[config.mk]
export PLATFORM = asap7
export DESIGN_NAME = pick_place_sequencer
export DESIGN_NICKNAME = d
export VERILOG_FILES = /design/src/rtl/pick_place_pkg.sv /design/src/rtl/cmd_fifo.sv /design/src/rtl/pick_place_sequencer.sv
export SDC_FILE = /design/constraint.sdc
export NUM_CORES = 1
export LEC_CHECK = 0
export BUFFER_PORTS_ARGS = -buffer_cell BUFx2_ASAP7_75t_R
export CAP_MARGIN = 20
export CORE_AREA = 2.5 2.5 14.6 14.8
export CORNER = WC
export DETAILED_ROUTE_END_ITERATION = 10
export DIE_AREA = 0 0 17.1 17.3
export MAX_ROUTING_LAYER = M5
export PLACE_DENSITY = 0.73
export SLEW_MARGIN = 20
export SYNTH_ARGS = -nofsm -noshare
export SYNTH_HDL_FRONTEND = slang
export SYNTH_HIERARCHICAL = 1
export SYNTH_MINIMUM_KEEP_SIZE = 0
export SYNTH_SLANG_ARGS = --single-unit
[constraint.sdc]
# times in ps, capacitances in fF
create_clock -name clk -period 730 [get_ports clk]
set_input_delay 73 -clock clk [delete_from_list [all_inputs] [get_ports clk]]
set_output_delay 73 -clock clk [all_outputs]
set_load 10 [all_outputs]
[src/rtl/pick_place_pkg.sv]
// Shared state encoding, opcode constants and command-field layout for the
// pick-and-place arm sequencer.
package pick_place_pkg;

   localparam int unsigned CMD_W   = 4;
   localparam int unsigned OP_MSB  = 3;
   localparam int unsigned OP_LSB  = 2;
   localparam int unsigned DST_BIT = 1;
   localparam int unsigned SRC_BIT = 0;

   localparam logic [1:0] OP_NOP_A = 2'b00;
   localparam logic [1:0] OP_MOVE  = 2'b01;
   localparam logic [1:0] OP_HOME  = 2'b10;
   localparam logic [1:0] OP_NOP_B = 2'b11;

   typedef enum logic [3:0] {
      S_IDLE,
      S_FETCH,
      S_ROT_SRC,
      S_PUSH_SRC,
      S_GRIP,
      S_LIFT_SRC,
      S_ROT_DST,
      S_PUSH_DST,
      S_RELEASE,
      S_LIFT_DST,
      S_HOMING
   } state_t;

   typedef struct packed {
      logic side;
      logic push;
      logic pinch;
      logic busy;
   } servo_t;

   // Servo levels held while in state s; side is kept unless the state rotates.
   function automatic servo_t state_servo(input state_t s, input logic src,
                                          input logic dst, input logic side);
      servo_t o;
      o = '{side: side, push: 1'b0, pinch: 1'b0, busy: 1'b1};
      case (s)
         S_ROT_SRC:  o.side = src;
         S_PUSH_SRC: o.push = 1'b1;
         S_GRIP:     begin o.push = 1'b1; o.pinch = 1'b1; end
         S_LIFT_SRC: o.pinch = 1'b1;
         S_ROT_DST:  begin o.side = dst; o.pinch = 1'b1; end
         S_PUSH_DST: begin o.push = 1'b1; o.pinch = 1'b1; end
         S_RELEASE:  o.push = 1'b1;
         S_LIFT_DST: o.busy = 1'b1;
         S_HOMING:   o.side = 1'b0;
         default:    o.busy = 1'b0;
      endcase
      return o;
   endfunction

endpackage

[src/rtl/cmd_fifo.sv]
// Command queue; dout always shows the head entry, flush empties it.
module cmd_fifo #(
   parameter int unsigned DEPTH = 8,
   parameter int unsigned WIDTH = 4
) (
   input  logic             clk,
   input  logic             rst,
   input  logic             flush,
   input  logic             push,
   input  logic             pop,
   input  logic [WIDTH-1:0] din,
   output logic             full,
   output logic             empty,
   output logic [WIDTH-1:0] dout
);

   localparam int unsigned PTR_W = (DEPTH > 1) ? $clog2(DEPTH) : 1;
   localparam int unsigned CNT_W = $clog2(DEPTH + 1);

   logic [WIDTH-1:0] mem [DEPTH];
   logic [PTR_W-1:0] rd_ptr;
   logic [PTR_W-1:0] wr_ptr;
   logic [CNT_W-1:0] count;
   logic             do_push;
   logic             do_pop;

   assign full    = (count == CNT_W'(DEPTH));
   assign empty   = (count == '0);
   assign dout    = mem[rd_ptr];
   assign do_push = push && !full;
   assign do_pop  = pop && !empty;

   always_ff @(posedge clk) begin
      if (do_push) mem[wr_ptr] <= din;
   end

   // Power-of-two depth lets the pointers wrap naturally.
   always_ff @(posedge clk) begin
      if (rst || flush) begin
         rd_ptr <= '0;
         wr_ptr <= '0;
         count  <= '0;
      end else begin
         if (do_push) wr_ptr <= wr_ptr + PTR_W'(1);
         if (do_pop)  rd_ptr <= rd_ptr + PTR_W'(1);
         case ({do_push, do_pop})
            2'b10:   count <= count + CNT_W'(1);
            2'b01:   count <= count - CNT_W'(1);
            default: count <= count;
         endcase
      end
   end

endmodule

[src/rtl/pick_place_sequencer.sv]
// Pick-and-place arm sequencer: queues commands and steps the servos through
// timed MOVE / HOME motion programs.
module pick_place_sequencer
   import pick_place_pkg::*;
#(
   parameter int unsigned STEP_TICKS = 25000000,
   parameter int unsigned FIFO_DEPTH = 8
) (
   input  logic             clk,
   input  logic             rst,
   input  logic [CMD_W-1:0] cmd,
   input  logic             cmd_valid,
   output logic             cmd_ready,
   input  logic             clear,
   input  logic             hold,
   output logic             sw_0,
   output logic             sw_180,
   output logic             sw_push,
   output logic             sw_pinch,
   output logic             busy,
   output logic             isdone
);

   localparam int unsigned TIMER_W = $clog2(STEP_TICKS + 1);
   localparam logic [TIMER_W-1:0] TIMER_RELOAD = TIMER_W'(STEP_TICKS - 1);

   state_t             state;
   state_t             state_nxt_c;
   servo_t             servo_nxt_c;
   logic [TIMER_W-1:0] timer;
   logic               fifo_full;
   logic               fifo_empty;
   logic [CMD_W-1:0]   fifo_dout;
   logic               pop_c;
   logic               accept_c;
   logic               dst_side;
   logic               done_flag;

   assign cmd_ready = ~fifo_full;
   assign accept_c  = cmd_valid && !fifo_full && !clear;
   assign isdone    = done_flag && (state == S_IDLE) && fifo_empty;

   cmd_fifo #(
      .DEPTH (FIFO_DEPTH),
      .WIDTH (CMD_W)
   ) u_cmd_fifo (
      .clk   (clk),
      .rst   (rst),
      .flush (clear),
      .push  (accept_c),
      .pop   (pop_c),
      .din   (cmd),
      .full  (fifo_full),
      .empty (fifo_empty),
      .dout  (fifo_dout)
   );

   // Next-state decode; hold freezes every transition including the pop.
   always_comb begin
      state_nxt_c = state;
      pop_c       = 1'b0;
      if (!hold) begin
         case (state)
            S_IDLE: if (!fifo_empty) state_nxt_c = S_FETCH;
            S_FETCH: begin
               if (fifo_empty) begin
                  state_nxt_c = S_IDLE;
               end else begin
                  pop_c = 1'b1;
                  case (fifo_dout[OP_MSB:OP_LSB])
                     OP_MOVE: state_nxt_c = S_ROT_SRC;
                     OP_HOME: state_nxt_c = S_HOMING;
                     default: state_nxt_c = S_FETCH;
                  endcase
               end
            end
            default: begin
               if (timer == '0) begin
                  case (state)
                     S_ROT_SRC:  state_nxt_c = S_PUSH_SRC;
                     S_PUSH_SRC: state_nxt_c = S_GRIP;
                     S_GRIP:     state_nxt_c = S_LIFT_SRC;
                     S_LIFT_SRC: state_nxt_c = S_ROT_DST;
                     S_ROT_DST:  state_nxt_c = S_PUSH_DST;
                     S_PUSH_DST: state_nxt_c = S_RELEASE;
                     S_RELEASE:  state_nxt_c = S_LIFT_DST;
                     default:    state_nxt_c = S_FETCH;
                  endcase
               end
            end
         endcase
      end
   end

   // Source side is only needed on the FETCH edge, while the head is still visible.
   assign servo_nxt_c = state_servo(state_nxt_c, fifo_dout[SRC_BIT], dst_side, sw_180);

   always_ff @(posedge clk) begin
      if (rst || clear) begin
         state     <= S_IDLE;
         timer     <= '0;
         sw_0      <= 1'b1;
         sw_180    <= 1'b0;
         sw_push   <= 1'b0;
         sw_pinch  <= 1'b0;
         busy      <= 1'b0;
         dst_side  <= 1'b0;
         done_flag <= 1'b0;
      end else begin
         state <= state_nxt_c;
         if (state_nxt_c != state) begin
            timer    <= TIMER_RELOAD;
            sw_0     <= ~servo_nxt_c.side;
            sw_180   <= servo_nxt_c.side;
            sw_push  <= servo_nxt_c.push;
            sw_pinch <= servo_nxt_c.pinch;
            busy     <= servo_nxt_c.busy;
         end else if (!hold && timer != '0) begin
            timer <= timer - TIMER_W'(1);
         end
         if (pop_c) dst_side <= fifo_dout[DST_BIT];
         if (accept_c) begin
            done_flag <= 1'b0;
         end else if (state_nxt_c == S_FETCH &&
                      (state == S_LIFT_DST || state == S_HOMING)) begin
            done_flag <= 1'b1;
         end
      end
   end

endmodule

[asap7_excerpts/config.mk]
# Excerpt of asap7/config.mk
# The design's config.mk overrides what is set with ?=.
export DONT_USE_CELLS          = *x1p*_ASAP7* *xp*_ASAP7*
export DONT_USE_CELLS          += SDF* ICG*
export IO_PLACER_H             ?= M4
export IO_PLACER_V             ?= M5
export PLACE_DENSITY ?= 0.60
export MIN_ROUTING_LAYER       ?= M2
export MIN_CLK_ROUTING_LAYER   ?= M4
export MAX_ROUTING_LAYER       ?= M7
[asap7_excerpts/tech.lef]
# Excerpt of asap7/lef/asap7_tech_1x_201209.lef
LAYER M2
  TYPE ROUTING ;
  DIRECTION HORIZONTAL ;
  WIDTH 0.018 ;
  PITCH 0.045 0.036 ;
END M2
LAYER M3
  TYPE ROUTING ;
  DIRECTION VERTICAL ;
  PITCH 0.036 ;
  WIDTH 0.018 ;
END M3
LAYER M4
  TYPE ROUTING ;
  DIRECTION HORIZONTAL ;
  PITCH 0.048 ;
  WIDTH 0.024 ;
END M4
LAYER M5
  TYPE ROUTING ;
  DIRECTION VERTICAL ;
  PITCH 0.048 ;
  WIDTH 0.024 ;
END M5
LAYER M6
  TYPE ROUTING ;
  DIRECTION HORIZONTAL ;
  PITCH 0.064 ;
  WIDTH 0.032 ;
END M6
LAYER M7
  TYPE ROUTING ;
  DIRECTION VERTICAL ;
  PITCH 0.064 ;
  WIDTH 0.032 ;
  TYPE ROUTING ;
  DIRECTION VERTICAL ;
END M7
# Excerpt of asap7/lef/asap7sc7p5t_28_R_1x_220121a.lef
SITE asap7sc7p5t
  CLASS CORE ;
  SIZE 0.054 BY 0.270 ;
END asap7sc7p5t
[asap7_excerpts/setRC.tcl]
# Excerpt of asap7/setRC.tcl
# kohm/um and fF/um, for estimates until the routed wires are extracted.
set_layer_rc -layer M2 -resistance 4.62311E-02 -capacitance 1.84542E-01
set_layer_rc -layer M3 -resistance 3.63251E-02 -capacitance 1.53955E-01
set_layer_rc -layer M4 -resistance 2.03083E-02 -capacitance 1.89434E-01
set_layer_rc -layer M5 -resistance 1.93005E-02 -capacitance 1.71593E-01
set_layer_rc -layer M6 -resistance 1.18619E-02 -capacitance 1.76146E-01
set_layer_rc -layer M7 -resistance 1.25311E-02 -capacitance 1.47030E-01
set_wire_rc -signal -resistance 3.23151E-02 -capacitance 1.73323E-01
set_wire_rc -clock -resistance 5.13971E-02 -capacitance 1.44549E-01
[asap7_excerpts/cells.lib]
/* Excerpt of the cell library that the flow read, with its values unchanged. It holds, for a
   selection of cell families, the type with the most total area after synthesis (run 1). Some cells
   of the worst setup path after synthesis (run 1) are included. Delay tables are given for some
   arcs of that path. The other tables are samples, cut to their first index points. Units and
   nominal conditions, the same in each file, are given once. Other cells, attributes and tables are
   omitted. */
/* asap7/lib/NLDM/asap7sc7p5t_INVBUF_RVT_SS_nldm_220122.lib.gz */
library (asap7sc7p5t_INVBUF_RVT_SS_nldm_211120) {
  delay_model : table_lookup;
  capacitive_load_unit (1,ff);
  leakage_power_unit : "1pW";
  time_unit : "1ps";
  voltage_unit : "1V";
  input_threshold_pct_fall : 50;
  input_threshold_pct_rise : 50;
  nom_temperature : 100;
  nom_voltage : 0.63;
  output_threshold_pct_fall : 50;
  output_threshold_pct_rise : 50;
  slew_lower_threshold_pct_fall : 10;
  slew_lower_threshold_pct_rise : 10;
  slew_upper_threshold_pct_fall : 90;
  slew_upper_threshold_pct_rise : 90;
  operating_conditions (PVT_0P63V_100C) {
    process : 1;
    temperature : 100;
    voltage : 0.63;
  }
  lu_table_template (delay_template_7x7_x1) {
    variable_1 : input_net_transition;
    variable_2 : total_output_net_capacitance;
  }
  cell (BUFx2_ASAP7_75t_R) {
    area : 0.0729;
    pin (Y) {
      direction : output;
      function : "A";
      max_capacitance : 92.16;
      timing () {
        related_pin : "A";
        timing_sense : positive_unate;
        timing_type : combinational;
        cell_fall (delay_template_7x7_x1) {
          index_1 ("5, 10, 20, 40, 80, 160, 320");
          index_2 ("1.44, 2.88, 5.76, 11.52, 23.04, 46.08, 92.16");
          values ( \
            "27.6902, 32.3373, 40.2369, 54.6986, 82.7959, 138.678, 250.223", \
            "29.3422, 33.9744, 41.8852, 56.3616, 84.4575, 140.361, 251.908", \
            "32.9584, 37.607, 45.5072, 60.0092, 88.1342, 144.035, 255.588", \
            "39.9892, 44.6455, 52.5143, 66.8659, 94.9252, 150.788, 262.339", \
            "51.0861, 56.051, 64.2226, 78.8034, 106.827, 162.144, 273.686", \
            "65.5947, 71.0918, 79.6918, 94.6481, 122.853, 178.479, 288.892", \
            "84.2326, 90.3932, 99.7744, 115.247, 143.56, 199.475, 310.949" \
          );
        }
      }
    }
    pin (A) {
      direction : input;
      capacitance : 0.5065;
    }
  }
  cell (INVx1_ASAP7_75t_R) {
    area : 0.04374;
    pin (Y) {
      direction : output;
      function : "!A";
      max_capacitance : 46.08;
      timing () {
        related_pin : "A";
        timing_sense : negative_unate;
        timing_type : combinational;
        cell_fall (delay_template_7x7_x1) {
          index_1 ("5, 10, 20, 40, 80, 160, 320");
          index_2 ("0.72, 1.44, 2.88, 5.76, 11.52, 23.04, 46.08");
          values ( \
            "8.10077, 11.6397, 18.61, 32.5206, 60.4052, 116.053, 227.272", \
            "10.0385, 13.475, 20.5114, 34.4091, 62.2385, 117.783, 229.035", \
            "13.3213, 17.2632, 24.2587, 38.2193, 66.037, 121.527, 232.688", \
            "17.9629, 23.5335, 31.9242, 45.8725, 73.6283, 129.002, 240.03", \
            "24.2246, 32.2549, 44.0278, 61.344, 89.3587, 144.255, 254.776", \
            "32.7812, 43.8698, 60.0924, 84.6722, 119.795, 176.055, 286.655", \
            "43.8774, 59.4999, 82.2933, 116.631, 166.354, 236.966, 349.355" \
          );
        }
      }
    }
    pin (A) {
      direction : input;
      capacitance : 0.578766;
    }
  }
}
/* asap7/lib/NLDM/asap7sc7p5t_OA_RVT_SS_nldm_211120.lib.gz */
library (asap7sc7p5t_OA_RVT_SS_nldm_211120) {
  cell (OA211x2_ASAP7_75t_R) {
    area : 0.11664;
    leakage_power () {
      value : 2244.72;
    }
    pin (Y) {
      direction : output;
      function : "(A1 * B * C) + (A2 * B * C)";
      max_capacitance : 92.16;
    }
    pin (A1) {
      direction : input;
      capacitance : 0.452518;
    }
    pin (A2) {
      direction : input;
      capacitance : 0.481403;
    }
    pin (B) {
      direction : input;
      capacitance : 0.364942;
    }
    pin (C) {
      direction : input;
      capacitance : 0.375156;
    }
  }
}
/* asap7/lib/NLDM/asap7sc7p5t_SEQ_RVT_SS_nldm_220123.lib */
library (asap7sc7p5t_SEQ_RVT_SS_nldm_220123) {
  power_lut_template (passive_power_template_7x1) {
    variable_1 : input_transition_time;
  }
  cell (DFFHQNx1_ASAP7_75t_R) {
    area : 0.2916;
    leakage_power () {
      value : 3148.24;
    }
    pin (QN) {
      direction : output;
      function : "IQN";
      max_capacitance : 46.08;
    }
    pin (CLK) {
      direction : input;
      capacitance : 0.446638;
      internal_power () {
        when : "(!D * !QN)";
        fall_power (passive_power_template_7x1) {
          index_1 ("5, 10");
          values ( \
            "0.451302, 0.449199" \
          );
        }
      }
    }
    pin (D) {
      direction : input;
      capacitance : 0.524726;
    }
    ff (IQN,IQNN) {
      clocked_on : "CLK";
      next_state : "!D";
    }
  }
}
/* asap7/lib/NLDM/asap7sc7p5t_SIMPLE_RVT_SS_nldm_211120.lib.gz */
library (asap7sc7p5t_SIMPLE_RVT_SS_nldm_211120) {
  cell (AND2x2_ASAP7_75t_R) {
    area : 0.08748;
    leakage_power () {
      value : 2258.46;
    }
    pin (Y) {
      direction : output;
      function : "(A * B)";
      max_capacitance : 92.16;
    }
    pin (A) {
      direction : input;
      capacitance : 0.447496;
    }
    pin (B) {
      direction : input;
      capacitance : 0.490388;
    }
  }
  cell (XNOR2x2_ASAP7_75t_R) {
    area : 0.16038;
    leakage_power () {
      value : 3279.96;
    }
    pin (Y) {
      direction : output;
      function : "(A * B) + (!A * !B)";
      max_capacitance : 92.16;
    }
    pin (A) {
      direction : input;
      capacitance : 0.902191;
    }
    pin (B) {
      direction : input;
      capacitance : 0.858791;
    }
  }
}
# Cells and area after synthesis (run 1), for the excerpt's cell types
# synth_cells_by_type
lib_cell	count	area_um2
DFFHQNx1	81	23.620
XNOR2x2	24	3.849
AND2x2	41	3.587
OA211x2	28	3.266
INVx1	43	1.881
BUFx2	9	0.656
other types (38)	259	27.877
total	485	64.735

# Cell delays on the worst setup path before layout (run 1)
# No wires, ideal clock.
# synth_launch
path_kind	flip-flop to flip-flop
launch_clock_arrival_ps	0.0
# synth_path_arcs
lib_cell	arc	edge_in_out	input_slew_ps	load_cap_fF	arc_delay_ps
DFFHQNx1	CLK -> QN	rise -> fall	0.0	5.79	107.7
AND3x1	A -> Y	fall -> fall	81.9	1.38	43.2
AND2x2	B -> Y	fall -> fall	20.8	0.58	31.2
INVx1	A -> Y	fall -> rise	12.1	10.92	77.8
NAND2x1	B -> Y	rise -> fall	157.8	1.32	36.2
NOR2x1	B -> Y	fall -> rise	46.0	4.05	46.2
INVx1	A -> Y	rise -> fall	68.3	1.07	26.0
AO21x1	B -> Y	fall -> fall	27.2	2.02	44.4
OA211x2	B -> Y	fall -> fall	28.0	0.51	56.4
BUFx2	A -> Y	fall -> fall	19.7	1.40	32.7
FAx1	CI -> CON	fall -> rise	14.8	0.94	33.6
INVx1	A -> Y	rise -> fall	63.1	0.36	18.1
OA211x2	B -> Y	fall -> fall	18.9	1.19	56.1
AO22x1	B1 -> Y	fall -> fall	23.3	0.51	41.0
AO21x1	A1 -> Y	fall -> fall	15.7	0.52	31.4
# synth_path_end
arrival_time_ps	682.0
required_time_ps	720.7
path_slack_ps	38.8

==> results of run 1 <==
worst min path at each step:
| stage | endpoint | slack (ps) | start |
|---|---|---|---|
| after global placement | busy | 77 | busy |
| final | u_cmd_fifo/mem[2][0] | 25 | cmd[0] |
| after global routing | u_cmd_fifo/mem[2][0] | 19 | cmd[0] |
| after detailed placement | busy | 77 | busy |
| after CTS | u_cmd_fifo/mem[2][0] | 22 | cmd[0] |
| after floorplan | busy | 74 | busy |
state kept, by name (all words and copies together) (netlist names), named ones only:
| register | cells |
|---|---|
| dst_side | 1 |
| u_cmd_fifo/rd_ptr | 3 |
| sw_180 | 1 |
| u_cmd_fifo/wr_ptr | 3 |
| busy | 1 |
| state | 4 |
| u_cmd_fifo/mem | 32 |
| sw_push | 1 |
| done_flag | 1 |
| timer | 25 |
| u_cmd_fifo/count | 4 |
| sw_pinch | 1 |
| sw_0 | 1 |
synth_stat cells (4+ instances only):
library cell,n,area [sq um]
NAND3x1,4,0.642
INVx1,43,1.88
OR2x2,4,0.350
XNOR2x2,24,3.85
AO21x1,29,2.54
AND2x2,41,3.59
AND2x4,4,0.583
BUFx2,9,0.656
OR3x1,13,1.14
BUFx6f,8,1.17
AOI21x1,20,2.33
BUFx3,8,0.700
NOR2x1,11,0.962
DFFHQNx1,81,23.6
NAND2x1,30,2.62
OA21x2,25,2.55
AND4x1,11,1.12
OAI21x1,5,0.583
AND3x1,32,2.80
AND5x1,5,0.583
AO21x2,11,1.12
AND4x2,9,1.05
OA211x2,28,3.27
per-stage QoR:
stage | hold WS, ps | worst slack [ps] | instance area (sq um)
global route | 18.9 | 34.3 | 68.1
detailed placement | 77.1 | 63.2 | 66.1
floorplan | 74.2 | 38.8 | 64.7
global placement | 77.1 | 69.9 | 66.1
CTS | 22.0 | 57.9 | 68.1
finish | 25.2 | 54.9 | 68.1
power by group through the flow:
stage	registers (W)	logic [W]	clock network, W
2_1_floorplan	0.000158	0.000261	0
3_3_place_gp	0.000161	0.000268	0
3_5_place_dp	0.000161	0.000271	0
4_1_cts	0.000156	0.000272	0.0000757
5_1_grt	0.000158	0.000282	0.0000790
6_report	0.000157	0.000271	0.0000746
cell families after synthesis:
logic type / Yosys count / share of synthesized area
flip-flops: 81 / 0.365
adder cells (fa/ha/maj): 1 / 0.00315
buffers and inverters: 70 / 0.0707
AO/OA/AOI/OAI: 133 / 0.233
XOR/XNOR: 28 / 0.0696
AND/OR/NAND/NOR: 172 / 0.259
critical path, delay by kind of cell, from the launching register on:
kind	cells	cell delay (ps)
buf+inv	1	67
xor+xnor	1	55
compound gates	3	138
simple gates	6	227
flops	1	160
routing by layer:
metal | vias to the layer above | wire length, microns | part of all wire
M1 | 1689 | - | -
M2 | 2251 | 451 | 0.41
M3 | 141 | 514 | 0.47
M4 | 32 | 70 | 0.064
M5 | 0 | 51 | 0.047
M6 | 0 | 0 | 0
M7 | - | 0 | 0
area by class of cell:
type	instances	area share
multi-input cells	334	0.536
flip-flops and latches	81	0.347
clock buffers	13	0.0255
clock inverters	3	0.00471
repair buffers	19	0.0203
inverters	44	0.0285
well taps	88	0.0377
==> run summary, run 1 <==
max incr delay on CP - 160 ps
Fin Setup TNS - 0 ps
Layout Area Growth over Synthesis - 5.23%
core area - 143 sq um
Pwr Total - 0.000502 W
R2R Setup Slk - 55 ps
number of hold buffers added after cts - 0
Starting Density - 0.453
RSZ-0062 raised after global routing - no
Hold Crit Class - input port to flip-flop
number of diodes - 0
CTS Buffer Depth - 2
Final Hold Fails - 0
antenna viol nets, final - 0
cells after synthesis - 485
sequential share of power - 0.312
Max Slew Vio Count - 0
worst path arrival time - 750 ps
DRT Wirelength - 1090 microns
end of the critical path - sw_pinch
clock sinks - 81
Final min period - 675 ps
Post-CTS Setup Inserts - 0
P_leak - 892 nW
CTS clock-pin slew for the worst setup and hold paths - 40 ps
number of H-tree levels - 3
most common cell after layout, fill and taps aside - DFFHQNx1
Cells on Worst Hold Path - 2
sequential share of the synthesized area - 0.365
Sw Share - 0.341
library cells used by synthesis - 44
Tot GR Track Use - 0.0572
first-pass GRT wire length - 1750 microns
Final nets - 499
M3 Track Usage GR - 0.0856
global routing usage on M2 - 0.0975
Fillers - 682
vias per std cell - 7.07
Max-cap violations - 0
Worst Skew - 6.49 ps
largest net degree at the start of global routing - 27
worst-path cell chain - NAND2x1 > OA211x2 > OR3x1 > AND2x2 > XOR2x2 > OR3x1 > AND2x2 > AO211x2 > BUFx2 > AND3x1 > OA21x2
internal power - 0.000330 W
total gr overflow - 0
Crit-path slowest cell - DFFHQNx2
Max-slew headroom - 0.429
Synth Flop Type - DFFHQNx1
#FFs+latches synth - 81
DIE HEIGHT - 17.3 microns
Avg WL per Cell - 1.87 microns
area of the multi-input gates - 36.5 sq um
clk root buf - BUFx4
TritonCTS clock tree - done
PostCTS Resize Cnt - 0
die area - 296 sq um
Worst-Skew Late Latency - 94 ps
crit share post-route - 0.925
Setup CP Type - flip-flop to flip-flop
1st-pass router iterations - 3
sequential cell area - 23.6 sq um
gr busiest metal - M2
Mean Syn Cell Area - 0.133 sq um
VDD IR max - 3.65 mV
commonest non-fill, non-tap cells in the layout - DFFHQNx1, INVx1, AND2x2
worst-margin pin slew - 183 ps
Finish-stage setup viols - 0
# DRC - 0
PD cells - 7370 nW/um^2
Vias - 4,113
Cell Rows - 44
run status - completed
die width - 17.1 microns
ys async rst share - 0
synthesized cell area - 64.7 sq um
CP required - 805 ps
Clk network pwr share - 0.149
Post-DP HPWL - 808 microns
ratio of cells with drive above 1 in the final layout - 0.399
CP Launch Type - flip-flop
num ports - 16
Synth Warn # - 33
max frequency - 1480 MHz
final cell count without fillers - 582
cts bufs inserted - 9
Layout Utilization - 0.476
Worst Path Max Fanout - 26
number of global-route vias before repair - 3,742
r2r worst-path depth - 11
switching power - 0.000171 W
CP endpoint kind - flip-flop
Post-Syn Nets - 495
routability cong. - 0.601
number of port buffers - 15
RR Endpoint - sw_pinch
M4 Use GR - 0.0101
Initial DRC Count - 98
placed cells - 566
combinational fraction of design power - 0.540
No activity file was read; power rests on OpenSTA's default activity.
==> run 2: changes to the inputs <==
--- a/config.mk
+++ b/config.mk
@@ -9,8 +9,10 @@
 export CAP_MARGIN = 20
 export CORE_AREA = 2.5 2.5 14.6 14.8
 export CORNER = WC
+export CTS_BUF_LIST = BUFx4_ASAP7_75t_R BUFx8_ASAP7_75t_R BUFx16f_ASAP7_75t_R
 export DETAILED_ROUTE_END_ITERATION = 10
 export DIE_AREA = 0 0 17.1 17.3
+export HOLD_SLACK_MARGIN = 8.0
 export MAX_ROUTING_LAYER = M5
 export PLACE_DENSITY = 0.73
 export SLEW_MARGIN = 20
==> run summary, run 2 (synthesized netlist as in run 1, its figures left out) <==
run status - completed
# DRC - 0 (unchanged)
total gr overflow - 0 (unchanged)
max reg flops - 32 (unchanged)
RSZ-0062 raised after global routing - no
1st-pass router iterations - 4 (+1)
Final nets - 499 (unchanged)
max frequency - 1480 MHz (-0.37%)
Layout Area Growth over Synthesis - 4.32%
Worst Skew - 6.92 ps (+0.427 ps)
core area - 143 sq um (unchanged)
Worst Path Max Fanout - 26 (unchanged)
clk root buf - BUFx4
Hold Crit Class - input port to flip-flop
internal power - 0.000313 W (-5.1%)
Crit-path slowest cell - DFFHQNx2
Starting Density - 0.453 (unchanged)
switching power - 0.000171 W (about the same)
worst-path cell chain - NAND2x1 > OA211x2 > OR3x1 > AND2x2 > XOR2x2 > OR3x1 > AND2x2 > AO211x2 > BUFx2 > AND3x1 > OA21x2
Finish-stage setup viols - 0 (unchanged)
Avg WL per Cell - 1.86 microns (-0.28%)
Setup CP Type - flip-flop to flip-flop
worst-margin pin slew - 182 ps (-0.549 ps)
CP endpoint kind - flip-flop
Initial DRC Count - 99 (+1.0%)
CP Launch Type - flip-flop
Vias - 4,148 (+0.85%)
commonest non-fill, non-tap cells in the layout - DFFHQNx1, INVx1, AND2x2
crit-path leading delay family - simple AND/OR/NAND/NOR gates
Max-slew headroom - 0.431 (+0.00172)
sequential cell area - 23.6 sq um (unchanged)
CP required - 806 ps (about the same)
CTS clock-pin slew for the worst setup and hold paths - 40 ps (about the same)
final cell count without fillers - 582 (unchanged)
worst hold start - cmd[0]
Final Hold Fails - 0 (unchanged)
die area - 296 sq um (unchanged)
P_leak - 878 nW (-1.6%)
biggest regs - u_cmd_fifo/mem: 32 flops, timer: 25 flops
M3 Track Usage GR - 0.0848 (-0.000802)
R2R Setup Slk - 52 ps (-2 ps)
DRT Wirelength - 1080 microns (-0.28%)
largest net degree at the start of global routing - 27 (unchanged)
worst path bufs/invs - 1 (unchanged)
max incr delay on CP - 160 ps (about the same)
first-pass GRT wire length - 1750 microns (unchanged)
number of global-route vias before repair - 3,760 (+0.48%)
most common cell after layout, fill and taps aside - DFFHQNx1
Cells on Worst Hold Path - 2 (unchanged)
global routing usage on M2 - 0.0979 (+0.000458)
placed cells - 566 (unchanged)
TritonCTS clock tree - done
Final Instance Area - 67.5 sq um (-0.86%)
Layout Utilization - 0.472 (-0.00408)
Cell Rows - 44 (unchanged)
number of hold buffers added after cts - 0 (unchanged)
worst path arrival time - 753 ps (+3 ps)
crit share post-route - 0.928 (+0.00339)
vias per std cell - 7.13 (+0.85%)
number of H-tree levels - 3 (unchanged)
VDD IR max - 3.63 mV (-0.44%)
routability cong. - 0.601 (unchanged)
sequential share of power - 0.322 (+0.010)
Fin Setup TNS - 0 ps (unchanged)
DIE HEIGHT - 17.3 microns (unchanged)
combinational fraction of design power - 0.559 (+0.019)
PostCTS Resize Cnt - 0 (unchanged)
area of the multi-input gates - 36.5 sq um (unchanged)
Final min period - 678 ps (+2.48 ps)
Endpoint, Worst Hold - u_cmd_fifo/mem[2][0]
cell depth of the worst setup path - 11 (unchanged)
cts bufs inserted - 9 (unchanged)
Most flops, register - u_cmd_fifo/mem
CTS Buffer Depth - 2 (unchanged)
Worst-Skew Late Latency - 96 ps (about the same)
Sw Share - 0.353 (+0.0120)
Max-cap violations - 0 (unchanged)
Pwr Total - 0.000486 W (-3.3%)
Clk network pwr share - 0.119 (-0.030)
antenna viol nets, final - 0 (unchanged)
Post-CTS Setup Inserts - 0 (unchanged)
ratio of cells with drive above 1 in the final layout - 0.399 (unchanged)
placed cell area - 66.1 sq um (unchanged)
clock sinks - 81 (unchanged)
M4 Use GR - 0.0105 (+0.000390)
RR Endpoint - sw_pinch
gr busiest metal - M2
r2r worst-path depth - 11 (unchanged)
Fillers - 689 (+1.0%)
number of port buffers - 15 (unchanged)
Post-DP HPWL - 808 microns (unchanged)
Tot GR Track Use - 0.0575 (+0.000266)
number of diodes - 0 (unchanged)
die width - 17.1 microns (unchanged)
num ports - 16 (unchanged)
PD cells - 7190 nW/um^2 (-2.5%)
Max Slew Vio Count - 0 (unchanged)
run 2: cell types whose count changed in the layout (fill, tap and decap cells not counted):
| cell | previous run | this run |
|---|---|---|
| BUFx10 | 4 | 0 |
| INVx2 | 1 | 5 |
run 2: worst max-delay path by stage:
stage	from	slack (ps)	endpoint
2_1_floorplan	u_cmd_fifo/count[1]	39	u_cmd_fifo/count[2]
3_3_place_gp	flip-flop	70	sw_pinch
3_5_place_dp	flip-flop	63	sw_pinch
4_1_cts	flip-flop	58	sw_pinch
5_1_grt	flip-flop	34	sw_pinch
6_report	flip-flop	52	sw_pinch
run 2: stage by stage:
step | worst slack (ps) | hold WS, ps
finish | 52.5 | 24.4
detailed placement | 63.2 | 77.1
global route | 34.4 | 17.9
global placement | 69.9 | 77.1
floorplan | 38.8 | 74.2
CTS | 57.9 | 20.9
run 2: routing by layer:
metal  routed length [microns]  share of wire
M2                         438           0.40
M6                           0              0
M7                           0              0
M4                          77          0.071
M3                         515           0.48
M5                          52          0.048
run 2: area by class of cell:
| type | instances | share of cell area |
|---|---|---|
| Multi-Input combinational cell | 334 | 0.541 |
| Sequential cell | 81 | 0.350 |
| Tap cell | 88 | 0.0380 |
| Inverter | 44 | 0.0287 |
| Timing Repair Buffer | 19 | 0.0205 |
| Clock buffer | 9 | 0.0136 |
| Clock inverter | 7 | 0.00820 |
run 2: power groups by stage:
stage / Sequential, W / Clock, W / Combinational (W)
detailed placement: 0.000161 / 0 / 0.000271
CTS: 0.000156 / 0.0000590 / 0.000272
floorplan: 0.000158 / 0 / 0.000261
global placement: 0.000161 / 0 / 0.000268
global route: 0.000158 / 0.0000623 / 0.000282
finish: 0.000157 / 0.0000579 / 0.000271
==> run 3: changes to the inputs <==
--- a/config.mk
+++ b/config.mk
@@ -7,17 +7,15 @@
 export LEC_CHECK = 0
 export BUFFER_PORTS_ARGS = -buffer_cell BUFx2_ASAP7_75t_R
 export CAP_MARGIN = 20
-export CORE_AREA = 2.5 2.5 14.6 14.8
+export CORE_AREA = 2.5 2.5 14.4 14.6
 export CORNER = WC
 export CTS_BUF_LIST = BUFx4_ASAP7_75t_R BUFx8_ASAP7_75t_R BUFx16f_ASAP7_75t_R
 export DETAILED_ROUTE_END_ITERATION = 10
-export DIE_AREA = 0 0 17.1 17.3
+export DIE_AREA = 0 0 16.9 17.1
 export HOLD_SLACK_MARGIN = 8.0
 export MAX_ROUTING_LAYER = M5
-export PLACE_DENSITY = 0.73
+export PLACE_DENSITY = 0.72
 export SLEW_MARGIN = 20
 export SYNTH_ARGS = -nofsm -noshare
 export SYNTH_HDL_FRONTEND = slang
-export SYNTH_HIERARCHICAL = 1
-export SYNTH_MINIMUM_KEEP_SIZE = 0
 export SYNTH_SLANG_ARGS = --single-unit
==> run summary, run 3 <==
cell taking the most area after synthesis - DFFHQNx1
number of global-route vias before repair - 3,546 (-5.7%)
Setup CP Type - flip-flop to flip-flop
Most flops, register - u_cmd_fifo.mem
run status - completed
Initial DRC Count - 129 (+30%)
CTS clock-pin slew for the worst setup and hold paths - 38 ps (-2 ps)
Post-Syn Nets - 479 (-3.2%)
Pwr Total - 0.000240 W (-51%)
PD cells - 3650 nW/um^2 (-49%)
worst-margin pin slew - 199 ps (+16.4 ps)
crit share post-route - 0.961 (+0.0327)
Tot GR Track Use - 0.0567 (-0.000751)
antenna viol nets, final - 0 (unchanged)
Worst Skew - 6.71 ps (-0.210 ps)
ratio of cells with drive above 1 in the final layout - 0.358 (-0.0410)
Hold Crit Class - input port to flip-flop
TritonCTS clock tree - done
Post-CTS Setup Inserts - 0 (unchanged)
area fraction of the dominant cell type after synthesis - 0.381 (+0.0166)
sequential share of the synthesized area - 0.381 (+0.0166)
num ports - 16 (unchanged)
Max-slew headroom - 0.380 (-0.0511)
CP required - 804 ps (about the same)
P_leak - 840 nW (-4.3%)
first-pass GRT wire length - 1670 microns (-4.6%)
largest net degree at the start of global routing - 22 (-19%)
area of the multi-input gates - 34.7 sq um (-5.1%)
DIE HEIGHT - 17.1 microns (-1.2%)
sequential cell area - 23.6 sq um (about the same)
core area - 140 sq um (-1.8%)
Synth top cells by count - DFFHQNx1, AND2x2, AO21x1
commonest non-fill, non-tap cells in the layout - DFFHQNx1, AND2x2, AO21x1
most common cell after layout, fill and taps aside - DFFHQNx1
number of diodes - 0 (unchanged)
cts bufs inserted - 9 (unchanged)
synthesized cell area - 61.9 sq um (-4.3%)
Post-DP HPWL - 757 microns (-6.3%)
Final Hold Fails - 0 (unchanged)
Synth Flop Type - DFFHQNx1
Starting Density - 0.441 (-0.0118)
# DRC - 0 (unchanged)
die width - 16.9 microns (-1.2%)
number of port buffers - 15 (unchanged)
CP Launch Type - flip-flop
Avg WL per Cell - 1.82 microns (-2.3%)
Cell Rows - 44 (unchanged)
placed cells - 551 (-2.7%)
VDD IR max - 0.832 mV (-77%)
vias per std cell - 6.84 (-4.0%)
Final nets - 484 (-3.0%)
R2R Setup Slk - 29 ps (-24 ps)
max frequency - 1430 MHz (-3.4%)
biggest regs - u_cmd_fifo.mem: 32 flops, timer: 25 flops
PostCTS Resize Cnt - 0 (unchanged)
Fillers - 661 (-4.1%)
Layout Utilization - 0.467 (-0.00487)
CTS Buffer Depth - 2 (unchanged)
RSZ-0062 raised after global routing - no
Vias - 3,874 (-6.6%)
CP endpoint kind - flip-flop
clock sinks - 81 (unchanged)
Synth Warn # - 1 (-97%)
most numerous cell in the Yosys netlist - DFFHQNx1
cells after synthesis - 469 (-3.3%)
Fin Setup TNS - 0 ps (unchanged)
Worst Path Max Fanout - 16 (-38%)
largest cells by area after synthesis - DFFHQNx1, OA21x2, XNOR2x2
number of H-tree levels - 3 (unchanged)
ys async rst share - 0 (unchanged)
routability cong. - 0.632 (+5.1%)
die area - 289 sq um (-2.3%)
Final min period - 701 ps (+23.9 ps)
Mean Syn Cell Area - 0.132 sq um (-1.1%)
max reg flops - 32 (unchanged)
Max-cap violations - 0 (unchanged)
worst path arrival time - 775 ps (+22 ps)
#FFs+latches synth - 81 (unchanged)
Max Slew Vio Count - 0 (unchanged)
number of hold buffers added after cts - 0 (unchanged)
1st-pass router iterations - 2 (-2)
clk root buf - BUFx4
total gr overflow - 0 (unchanged)
Worst-Skew Late Latency - 94 ps (-2 ps)
library cells used by synthesis - 35 (-20%)
Finish-stage setup viols - 0 (unchanged)
DRT Wirelength - 1030 microns (-5.0%)
final cell count without fillers - 566 (-2.7%)
Layout Area Growth over Synthesis - 6.00%
==> run 3: changes by cell type in the layout (fill, tap and decap cells not counted), sizes merged, moves of 3 or more <==
cell,previous run,this run
AO22,3,0
NOR2,11,37
BUF,28,35
OA21,25,38
AND2,45,42
OR4,2,5
AND4,20,13
INV,51,30
OA211,28,12
AOI21,20,5
OAI22,0,3
==> run 3: final cells by class <==
type | instances | area share
inverter | 27 | 0.0180
sequential | 81 | 0.360
clock inverter | 3 | 0.00311
multi-input combinational | 332 | 0.528
clock buffer | 12 | 0.0264
timing repair buffer | 23 | 0.0255
tap | 88 | 0.0391
==> run 3: path summary, 6_finish.rpt <==
| check | depth (start not counted) | end | from |
|---|---|---|---|
| max | 11 | sw_push | flip-flop |
| min | 2 | u_cmd_fifo.mem[2][1] | cmd[1] |
| max reg2reg | 11 | sw_push | flip-flop |
| min reg2reg | 2 | flip-flop | u_cmd_fifo.rd_ptr[1] |
==> run 3: power breakdown <==
part / internal, W / switching, W
clock network: 0.0000365 / 0.0000348
registers: 0.000112 / 0.00000554
logic: 0.0000278 / 0.0000220
==> run 3: kinds of logic (layout without fill, tap and decap cells) <==
| family | count (synthesis) | in the layout | synth area share |
|---|---|---|---|
| XOR/XNOR | 28 | 28 | 0.0725 |
| flip-flops | 81 | 81 | 0.381 |
| AO/OA/AOI/OAI | 109 | 109 | 0.188 |
| AND/OR/NAND/NOR | 194 | 194 | 0.296 |
| adder cells (fa/ha/maj) | 1 | 1 | 0.00330 |
| buffers and inverters | 56 | 65 | 0.0589 |
==> run 3: per-stage QoR <==
step                area (sq um)  worst slack (ps)  hold slack (ps)
floorplan                   61.9              92.8             85.7
finish                      65.6              28.6             26.1
global placement            63.7              46.5             98.0
CTS                         65.6              32.9             23.3
global route                65.6              9.22             19.8
detailed placement          63.7              35.4             99.1
==> run 3: per-layer routing <==
metal / up-vias / GRT usage / wire length [microns]
M3: 135 / 0.0761 / 452
M6: 0 / - / 0
M7: - / - / 0
M2: 2117 / 0.106 / 481
M5: 0 / 0.0178 / 30
M4: 22 / 0.0132 / 66
M1: 1600 / - / -
==> run 3: critical path, cell delays in order, from the launching register on <==
cell and delay (ps):
DFFHQNx1 105, BUFx2 73, AND2x2 46, AO21x1 27, OAI22x1 24, OR4x1 79
AND3x1 50, OA211x2 55, OR4x1 79, BUFx2 70, NAND2x1 34, OA21x2 36
